--- src/rtl/mux_arbiter.sv ---
// -----------------------------------------------------------------------------
// mux_arbiter
//   Two-requester round-robin arbiter feeding a single registered output word.
//   A requester's word is accepted whenever it holds the grant and the output
//   register has room: either empty, or being drained by the consumer in the
//   same cycle. Back-to-back transfers therefore run at one word per cycle.
//   When both requesters are valid, the grant goes to the one that did not win
//   last time. The last-grant pointer resets to 1, so requester 0 wins first.
//
// Ports
//   clk        : clock, rising-edge active
//   rst        : synchronous active-high reset
//   i0_valid   : requester 0 offers i0_data
//   i0_data    : requester 0 payload [WIDTH-1:0]
//   i0_ready   : requester 0 word accepted this cycle
//   i1_valid   : requester 1 offers i1_data
//   i1_data    : requester 1 payload [WIDTH-1:0]
//   i1_ready   : requester 1 word accepted this cycle
//   out_valid  : output register holds an unconsumed word
//   out_data   : registered selected word [WIDTH-1:0]
//   out_ready  : consumer takes out_data this cycle
//   sel        : index of the requester whose word sits in out_data
//   cnt0/cnt1  : modulo-256 grant counters for requester 0 / 1
// -----------------------------------------------------------------------------
module mux_arbiter #(
  parameter int WIDTH = 8
) (
  input  logic             clk,
  input  logic             rst,
  input  logic             i0_valid,
  input  logic [WIDTH-1:0] i0_data,
  output logic             i0_ready,
  input  logic             i1_valid,
  input  logic [WIDTH-1:0] i1_data,
  output logic             i1_ready,
  output logic             out_valid,
  output logic [WIDTH-1:0] out_data,
  input  logic             out_ready,
  output logic             sel,
  output logic [7:0]       cnt0,
  output logic [7:0]       cnt1
);

  typedef enum logic {EMPTY = 1'b0, FULL = 1'b1} state_t;

  state_t           state_q;
  logic             out_valid_q;
  logic [WIDTH-1:0] out_data_q;
  logic             sel_q;
  logic             last_q;
  logic [7:0]       cnt0_q;
  logic [7:0]       cnt1_q;

  logic             gnt_vld;
  logic             gnt_idx;
  logic             space;
  logic             xfer;
  logic [WIDTH-1:0] data_d;

  // Grant counters wrap silently; no saturation.
  function automatic logic [7:0] wrap_inc(input logic [7:0] v);
    return v + 8'd1;
  endfunction

  // Grant selection and handshake
  always_comb begin
    gnt_vld = i0_valid | i1_valid;
    gnt_idx = 1'b0;
    if (i0_valid && i1_valid) begin
      gnt_idx = ~last_q;
    end else if (i1_valid) begin
      gnt_idx = 1'b1;
    end
    space    = !out_valid_q || out_ready;
    // Reset gates the handshake so nothing is accepted during the reset cycle.
    xfer     = gnt_vld && space && !rst;
    i0_ready = xfer && !gnt_idx;
    i1_ready = xfer &&  gnt_idx;
    data_d   = gnt_idx ? i1_data : i0_data;
  end

  // Output register stage and control FSM
  always_ff @(posedge clk) begin
    if (rst) begin
      state_q     <= EMPTY;
      out_valid_q <= 1'b0;
      out_data_q  <= '0;
      sel_q       <= 1'b0;
      last_q      <= 1'b1;
      cnt0_q      <= 8'd0;
      cnt1_q      <= 8'd0;
    end else begin
      if (xfer) begin
        out_data_q <= data_d;
        sel_q      <= gnt_idx;
        last_q     <= gnt_idx;
        if (gnt_idx) cnt1_q <= wrap_inc(cnt1_q);
        else         cnt0_q <= wrap_inc(cnt0_q);
      end
      case (state_q)
        EMPTY: begin
          if (xfer) begin
            state_q     <= FULL;
            out_valid_q <= 1'b1;
          end
        end
        FULL: begin
          // Draining with a new grant reloads in place; draining without one empties.
          if (out_ready && !xfer) begin
            state_q     <= EMPTY;
            out_valid_q <= 1'b0;
          end
        end
        default: begin
          state_q     <= EMPTY;
          out_valid_q <= 1'b0;
        end
      endcase
    end
  end

  assign out_valid = out_valid_q;
  assign out_data  = out_data_q;
  assign sel       = sel_q;
  assign cnt0      = cnt0_q;
  assign cnt1      = cnt1_q;

endmodule

--- config.mk ---
export PLATFORM = asap7
export DESIGN_NAME = mux_arbiter
export DESIGN_NICKNAME = d
export VERILOG_FILES = /design/src/rtl/mux_arbiter.sv
export SDC_FILE = /design/constraint.sdc
export NUM_CORES = 1
export LEC_CHECK = 0
export BUFFER_PORTS_ARGS = -buffer_cell BUFx4_ASAP7_75t_R
export CORE_MARGIN = 1
export CORE_UTILIZATION = 30
export CORNER = WC
export DETAILED_ROUTE_END_ITERATION = 6
export SYNTH_ARGS = -nofsm -noshare
export SYNTH_HDL_FRONTEND = slang
export SYNTH_SLANG_ARGS = --single-unit
--- constraint.sdc ---
# times in ps, capacitances in fF
create_clock -name clk -period 510 [get_ports clk]
set_input_delay 127.5 -clock clk [delete_from_list [all_inputs] [get_ports clk]]
set_output_delay 127.5 -clock clk [all_outputs]
set_load 2 [all_outputs]
==> flow_metrics.tcl, run 1 <==
set metrics [dict create \
    grt_max_degree 18 \
    critical_path.slowest_cell "DFFHQNx1" \
    min_period_ps 488 \
    fin_setup_tns_ps 0 \
    firstDrtPassIters 3 \
    ioPinCount 49 \
    nNetsFinal 247 \
    area_delta_synth_final_pct 30.2 \
    yosysSeqAreaShare_pct 37.5 \
    dp.cells 279 \
    wl_per_cell_um 1.63 \
    maxCapViolCount 0 \
    cts_buffers 3 \
    dr_total_vias 1728 \
    yosys_warnings 1 \
    ff_latch_area_sq_um 8.18 \
    critPathMaxFanout 6 \
    clk_latency_ps 79 \
    routed_wirelength_um 469 \
    cts_tree "built" \
    grt_pass1_vias 1759 \
    combPwrFrac_pct 23.5 \
    finalCritPeriodShare_pct 95.7 \
    finalSetupViolations 0 \
    multi_input_area_sq_um 11.1 \
    die_w_um 10.5 \
    switching_share_pct 27.2 \
    cp-start-kind "flip-flop" \
    rsz0062_at_grt "no" \
    routed_via_density 6.02 \
    remaining_drc_errors 0 \
    syn_avg_cell_area_sq_um 0.123 \
    initial_core_util_pct 30.7 \
    row_count 31 \
    synth.top_cell.area_share_pct 37.5 \
    grt_first_pass_wirelength_um 763 \
    final_cells 287 \
    finClkSkew_ps 8.74 \
    finalHoldViolations 0 \
    wl_m3_um 225 \
    pwr-share-seq_pct 54.1 \
    cp_data_arrival_time_ps 360 \
    finalInstanceArea_sq_um 28.4 \
    fp.dieH_um 10.5 \
    max_slew_margin_pct 58.5 \
    place_ws_ps 41.0 \
    synthesis.nets 198 \
    io_buffers 48 \
    pwr_density_cell_nw_per_um2 3660 \
    hold_ws_ps 78.0 \
    vdd_ir_drop_max_uv 1040 \
    clockPowerShare_pct 22.5 \
    cp_top_family "simple AND/OR/NAND/NOR gates" \
    cpPeakStageDelay_ps 108 \
    final_util_pct 40.0 \
    worst_pin_slew_ps 133 \
    fmax_mhz 2050 \
    nFillCells 370 \
    m4WireLength_um 39 \
    clockBufferDepth 2 \
    leakage_nw 377 \
    grt_usage_pct 5.29 \
    drtIter0Drc 34 \
    rrSetupSlack_ps 121 \
    syn_area_sq_um 21.8 \
    finalWorstSetupSlack_ps 22.2 \
    run_status "complete, no violations" \
    worst-path-buf-inv 1 \
    p_sw_uw 28.2 \
    n_antenna_cell 0 \
    crit_type "flip-flop to output pin" \
    grt_overflow 0 \
    drive_gt1_share_pct 37.8 \
    power.total_uw 104 \
    cts_root_buffer "BUFx2" \
    hpwl_um 354 \
    synthTopCellsByArea "DFFHQNx1 (37%), AO21x1 (8.0%), AND3x1 (6.8%)" \
    synth_cell_types 25 \
    crit_path_end_kind "output pin" \
    final_antenna_net_count 0 \
    gp_congestion 0.517 \
    ys_seq_elements 28 \
    synth.largest_area_cell "DFFHQNx1" \
    core_sq_um 71.0 \
    wl_m2_um 181 \
    p_int_uw 75.1 \
    dpl-instance-area_sq_um 27.7 \
    netlist_instances 177 \
    cts_max_level 1 \
    cts_sinks 28 \
    clk_pin_slew_ps 77 \
    crit_chain "OR2x2 -> AND4x1 -> BUFx4" \
    worstPathRequired_ps 383 \
    die_area_sq_um 111 \
    hold_class "primary input to flip-flop" \
    final_max_slew_viol_count 0 \
]
[cell families after synthesis]
kind of cell	Yosys count	synth area share, %
compound gates	45	24.6
flops	28	37.5
buf+inv	44	11.4
simple gates	60	26.4
[worst paths after layout]
kind | startpoint | end | cells after the start
setup / recovery | out_valid | i0_ready | 3
setup reg to reg | last_q | cnt0[7] | 5
hold reg to reg | cnt0[6] | cnt0[6] | 1
hold / removal | i1_data[6] | out_data[6] | 2
[repair_timing]
item / CTS / global route
endpoints found under the setup margin: 1 / 1
setup buffers: 2 / 2
hold buffers: 0 / 0
cloned: 0 / 0
gates resized for setup: 1 / 0
[registers in the layout (all words and copies together) (netlist names)]
name / count
last_q: 1
out_valid: 1
sel: 1
state_q: 1
cnt1: 8
cnt0: 8
out_data: 8
[layer usage]
layer | GRT usage [%] | up-vias | part of all wire (%)
M7 | 0 | - | 0
M6 | 0 | 0 | 0
M5 | 1.95 | 0 | 4.9
M4 | 2.09 | 31 | 8.3
M3 | 10.4 | 97 | 48
M2 | 11.3 | 891 | 39
M1 | - | 709 | -
[power groups by stage]
stage	combinational [mW]	sequential, mW	clock (mW)
after detailed placement	0.0233	0.0585	0
after global routing	0.0256	0.0563	0.0251
after floorplan	0.0157	0.0578	0
after global placement	0.0233	0.0585	0
final	0.0243	0.0561	0.0233
after CTS	0.0241	0.0561	0.0238
[synthesized netlist by cell type, drive strengths merged]
master	instances
AND2	1
AND3	17
AND4	3
AND5	5
AO21	21
AO31	6
AO32	3
AOI21	2
BUF	13
DFFHQN	28
INV	31
NAND2	2
NAND3	2
NOR2	11
OA21	6
OA211	5
OA31	1
OAI21	1
OR2	3
OR3	9
OR4	6
OR5	1
[final cells by class]
class	count	area share [%]
Multi-Input combinational cell	105	39.2
Inverter	31	4.78
Timing Repair Buffer	57	19.6
Tap cell	62	6.38
Clock buffer	4	1.18
Sequential cell	28	28.8
[cells in the final DEF (no fill, tap or decap), drive strengths merged, types with 3 or more instances in the layout]
master,netlist,layout
AND3,17,17
AND4,3,3
AND5,5,5
AO21,21,21
AO31,6,6
AO32,3,3
BUF,13,61
DFFHQN,28,28
INV,31,31
NOR2,11,11
OA21,6,6
OA211,5,5
OR2,3,3
OR3,9,9
OR4,6,6
Power figures use the tool's default switching activity.
==> run 2, diff against run 1 <==
CAP_MARGIN = 5   (was default)
CTS_BUF_LIST = BUFx2_ASAP7_75t_R   (was default)
SLEW_MARGIN = 15   (was default)
==> flow_metrics.tcl, run 2 (synthesis gave the netlist of run 1 again) <==
set metrics [dict create \
    critical_path.slowest_cell "DFFHQNx1" \
    cts_sinks 28 \
    fp.dieH_um 10.5 \
    worst_pin_slew_ps 129 \
    cp_data_arrival_time_ps 361 \
    nNetsFinal 247 \
    die_w_um 10.5 \
    leakage_nw 376 \
    area_delta_synth_final_pct 29.9 \
    vdd_ir_drop_max_uv 1040 \
    routed_via_density 5.97 \
    gp_congestion 0.517 \
    firstDrtPassIters 3 \
    clk_pin_slew_ps 77 \
    crit_path_end_kind "output pin" \
    pwr-share-seq_pct 55.3 \
    max_slew_margin_pct 59.5 \
    rrSetupSlack_ps 121 \
    final_common_cell "BUFx4" \
    crit_type "flip-flop to output pin" \
    hold_class "primary input to flip-flop" \
    cp_top_family "simple AND/OR/NAND/NOR gates" \
    finalCritPeriodShare_pct 95.8 \
    min_period_ps 488 \
    grt_usage_pct 5.31 \
    cts_tree "built" \
    finalSetupViolations 0 \
    critPathMaxFanout 6 \
    grt_max_degree 18 \
    routed_wirelength_um 471 \
    pwr_density_cell_nw_per_um2 3580 \
    finalWorstSetupSlack_ps 21.6 \
    layout_common_cells "BUFx4 (48), INVx1 (31), DFFHQNx1 (27)" \
    finClkSkew_ps 8.90 \
    final_antenna_net_count 0 \
    fin_setup_tns_ps 0 \
    cts_buffers 3 \
    ioPinCount 49 \
    run_status "complete, no violations" \
    path_depth 3 \
    final_max_slew_viol_count 0 \
    clockBufferDepth 2 \
    dr_total_vias 1714 \
    finalInstanceArea_sq_um 28.3 \
    startpoint "out_valid" \
    grt_pass1_vias 1759 \
    p_sw_uw 28.3 \
    fmax_mhz 2050 \
    grt_overflow 0 \
    die_area_sq_um 111 \
    drive_gt1_share_pct 37.8 \
    maxCapViolCount 0 \
    grt_first_pass_wirelength_um 763 \
    wl_per_cell_um 1.64 \
    place_ws_ps 41.0 \
    n_antenna_cell 0 \
    combPwrFrac_pct 24.0 \
    initial_core_util_pct 30.7 \
    worstPathRequired_ps 383 \
    reg2reg_depth 5 \
    switching_share_pct 27.9 \
    crit_chain "OR2x2 -> AND4x1 -> BUFx4" \
    row_count 31 \
    core_sq_um 71.0 \
    clk_latency_ps 79 \
    finalHoldViolations 0 \
    cts_root_buffer "BUFx2" \
    crit_end "i0_ready" \
    cpPeakStageDelay_ps 108 \
    rsz0062_at_grt "no" \
    remaining_drc_errors 0 \
    cts_max_level 1 \
    worst-path-buf-inv 1 \
    timing.rr.start "last_q" \
    hpwl_um 354 \
    r2r_end "cnt0[7]" \
    drtIter0Drc 44 \
    dpl-instance-area_sq_um 27.7 \
    io_buffers 48 \
    p_int_uw 72.8 \
    cp-start-kind "flip-flop" \
    clockPowerShare_pct 20.8 \
]
run 2: cell types whose count changed in the layout (fill, tap and decap cells not counted), sizes merged:
| cell | delta |
|---|---|
| BUF | -1 |
| INV | +1 |
run 2: repair_timing:
action / 4_1_cts / 5_1_grt
gates cloned: 0 / 0
setup endpoints to repair: 1 / 1
endpoints found under the hold margin: 0 / 0
setup buffers: 2 / 2
gates resized for setup: 1 / 0
hold buffers: 0 / 0
run 2: layout make-up:
type | count | area (sq um)
fill | 372 | 42.7
inverter | 31 | 1.36
sequential | 28 | 8.18
timing repair buffer | 57 | 5.55
multi-input combinational | 105 | 11.1
clock buffer | 3 | 0.219
tap | 62 | 1.81
clock inverter | 1 | 0.0583
run 2: metal layers:
metal  vias to the layer above  routed length [um]  GRT usage [%]  part of all wire [%]
M1                         709                   -              -                     -
M2                         884                 184           11.3                    39
M3                          90                 227           10.4                    48
M4                          31                  35           2.09                   7.4
M5                           0                  23           2.07                   4.9
M6                           0                   0              0                     0
M7                           -                   0              0                     0
run 2: how the worst min path moves through the flow:
stage | from | end | slack, ps | cells after the start
floorplan | cnt0[6] | cnt0[6] | 87 | 1
global placement | cnt0[6] | cnt0[6] | 91 | 1
detailed placement | state_q | state_q | 92 | 2
CTS | i1_data[5] | out_data[5] | 77 | 2
global route | i1_data[7] | out_data[7] | 73 | 2
finish | i1_data[6] | out_data[6] | 78 | 2
run 2: stage by stage:
step / hold slack [ps] / total power [mW] / cells / util [%]
finish: 78.0 / 0.101 / 287 / 39.9
global placement: 91.1 / 0.0818 / 279 / 39.1
global route: 72.6 / 0.105 / 287 / 39.9
detailed placement: 91.8 / 0.0818 / 279 / 39.1
floorplan: 87.1 / 0.0735 / 177 / -
CTS: 76.6 / 0.102 / 285 / 39.7
run 2: power groups by stage:
stage	combinational [mW]	clock [mW]	sequential, mW
detailed placement	0.0233	0	0.0585
CTS	0.0241	0.0215	0.0561
floorplan	0.0157	0	0.0578
finish	0.0243	0.0211	0.0561
global placement	0.0233	0	0.0585
global route	0.0256	0.0229	0.0563
==> run 3, diff against run 2 <==
ABC_AREA = 1   (was default)
==> flow_metrics.tcl, run 3 <==
set metrics [dict create \
    run_status "complete, no violations" \
    nNetsFinal 257 \
    layout_common_cells "BUFx4 (48), INVx1 (36), DFFHQNx1 (28)" \
    cp-start-kind "flip-flop" \
    cts_sinks 28 \
    async_flop_share_pct 0 \
    synthTopCellsByArea "DFFHQNx1 (36%), AOI21x1 (7.7%), INVx1 (7.0%)" \
    drive_gt1_share_pct 34.9 \
    grt_overflow 0 \
    firstDrtPassIters 2 \
    die_w_um 10.7 \
    worstPathRequired_ps 383 \
    cp_data_arrival_time_ps 336 \
    row_count 31 \
    drtIter0Drc 23 \
    synth_ff_type "DFFHQNx1" \
    synth.top_cell.area_share_pct 36.1 \
    crit_chain "OAI21x1 -> AOI211x1 -> BUFx4" \
    fmax_mhz 2160 \
    holdBufCountCts 0 \
    clk_latency_ps 79 \
    routed_via_density 5.25 \
    grt_max_degree 16 \
    cts_root_buffer "BUFx2" \
    routed_wirelength_um 423 \
    finalWorstSetupSlack_ps 46.9 \
    final_common_cell "BUFx4" \
    synth_cell_types 31 \
    fp.dieH_um 10.7 \
    area_delta_synth_final_pct 28.8 \
    grt_usage_pct 4.72 \
    remaining_drc_errors 0 \
    finalSetupViolations 0 \
    hpwl_um 339 \
    n_antenna_cell 0 \
    worst-path-buf-inv 1 \
    cts_tree "built" \
    leakage_nw 382 \
    finClkSkew_ps 9.11 \
    cp_top_family "flip-flops" \
    pwr_density_cell_nw_per_um2 3480 \
    netlist_instances 185 \
    synth_most_common_cell "INVx1" \
    clk_pin_slew_ps 77 \
    yosysSeqAreaShare_pct 36.1 \
    nFillCells 396 \
    cpPeakStageDelay_ps 112 \
    worst_pin_slew_ps 130 \
    grt_pass1_vias 1564 \
    multi_input_area_sq_um 11.9 \
    grt_first_pass_wirelength_um 692 \
    final_antenna_net_count 0 \
    wl_per_cell_um 1.42 \
    critPathMaxFanout 3 \
    cts_buffers 3 \
    ioPinCount 49 \
    core_sq_um 72.3 \
    syn_avg_cell_area_sq_um 0.122 \
    initial_core_util_pct 31.2 \
    hold_class "primary input to flip-flop" \
    cts_max_level 1 \
    maxCapViolCount 0 \
    place_ws_ps 52.7 \
    max_slew_margin_pct 59.4 \
    post-cts-setup-buffer-count 0 \
    yosys_warnings 1 \
    die_area_sq_um 114 \
    synth.largest_area_cell "DFFHQNx1" \
    final_max_slew_viol_count 0 \
    min_period_ps 463 \
    cts_resized 0 \
    final_util_pct 40.2 \
    finalCritPeriodShare_pct 90.8 \
    synth_common_cells "INVx1 (36), DFFHQNx1 (28), NAND2x1 (18)" \
    gp_congestion 0.535 \
    synthesis.nets 206 \
    critical_path.slowest_cell "DFFHQNx1" \
    fin_setup_tns_ps 0 \
    ff_latch_area_sq_um 8.16 \
    hold_ws_ps 77.5 \
    dr_total_vias 1558 \
    clockBufferDepth 2 \
    finalHoldViolations 0 \
    io_buffers 48 \
    crit_type "flip-flop to output pin" \
    power.total_uw 101 \
    vdd_ir_drop_max_uv 1090 \
    rsz0062_at_grt "no" \
    syn_area_sq_um 22.6 \
    ys_seq_elements 28 \
    crit_path_end_kind "output pin" \
]
==> run 3: cell count changes after synthesis, sizes merged, moves of 5 or more <==
cell / previous run / this run
AOI21: 2 / 15
NAND2: 2 / 19
INV: 31 / 38
NOR2: 11 / 16
OA211: 5 / 0
AO21: 21 / 16
AO31: 6 / 0
OR3: 9 / 1
OR4: 6 / 0
OAI21: 1 / 7
AND3: 17 / 7
BUF: 13 / 7
AND2: 1 / 8
AND5: 5 / 0
==> run 3: per-layer routing <==
metal | track usage, % | vias to the layer above | routed length [um]
M7 | 0 | - | 0
M6 | 0 | 0 | 0
M5 | 1.46 | 0 | 13
M4 | 2.56 | 19 | 49
M3 | 8.60 | 75 | 180
M2 | 10.6 | 783 | 179
M1 | - | 681 | -
==> run 3: worst min-delay path: stages <==
cell	delay (ps)
BUFx4	34
AOI22x1	16
AOI21x1	13
==> run 3: report_power, final <==
part | internal, mW | total [mW] | switching [mW]
logic | 0.0124 | 0.0244 | 0.0116
clock network | 0.00525 | 0.0208 | 0.0155
registers | 0.0546 | 0.0562 | 0.00154
==> run 3: through the flow <==
step                      std cells  cell area [sq um]
after floorplan                 185               22.6
after global placement          293               28.8
after detailed placement        293               28.8
after CTS                       297               29.1
after global routing            297               29.1
final                           297               29.1
==> run 3: kinds of logic after synthesis <==
kind of cell / after synthesis / synth area share, %
flops: 28 / 36.1
xor+xnor: 2 / 1.42
fa+ha+maj: 1 / 0.581
buf+inv: 45 / 11.4
compound gates: 50 / 24.4
simple gates: 59 / 26.1
==> run 3: final cells by class <==
cell class                 instances  share of cell area (%)
clock buffer                       3                   0.752
clock inverter                     1                   0.200
inverter                          38                    5.91
multi-input combinational        112                    40.7
sequential                        28                    28.1
tap                               62                    6.21
timing repair buffer              53                    18.1
==> run 3: path summary, 6_finish.rpt <==
check        startpoint  slack [ps]     endpoint  cells after the start
max           out_valid          47     i0_ready                      3
min          i1_data[6]          78  out_data[6]                      3
max reg2reg   out_valid         127      cnt1[5]                      6
min reg2reg     cnt1[6]          84      cnt1[6]                      1
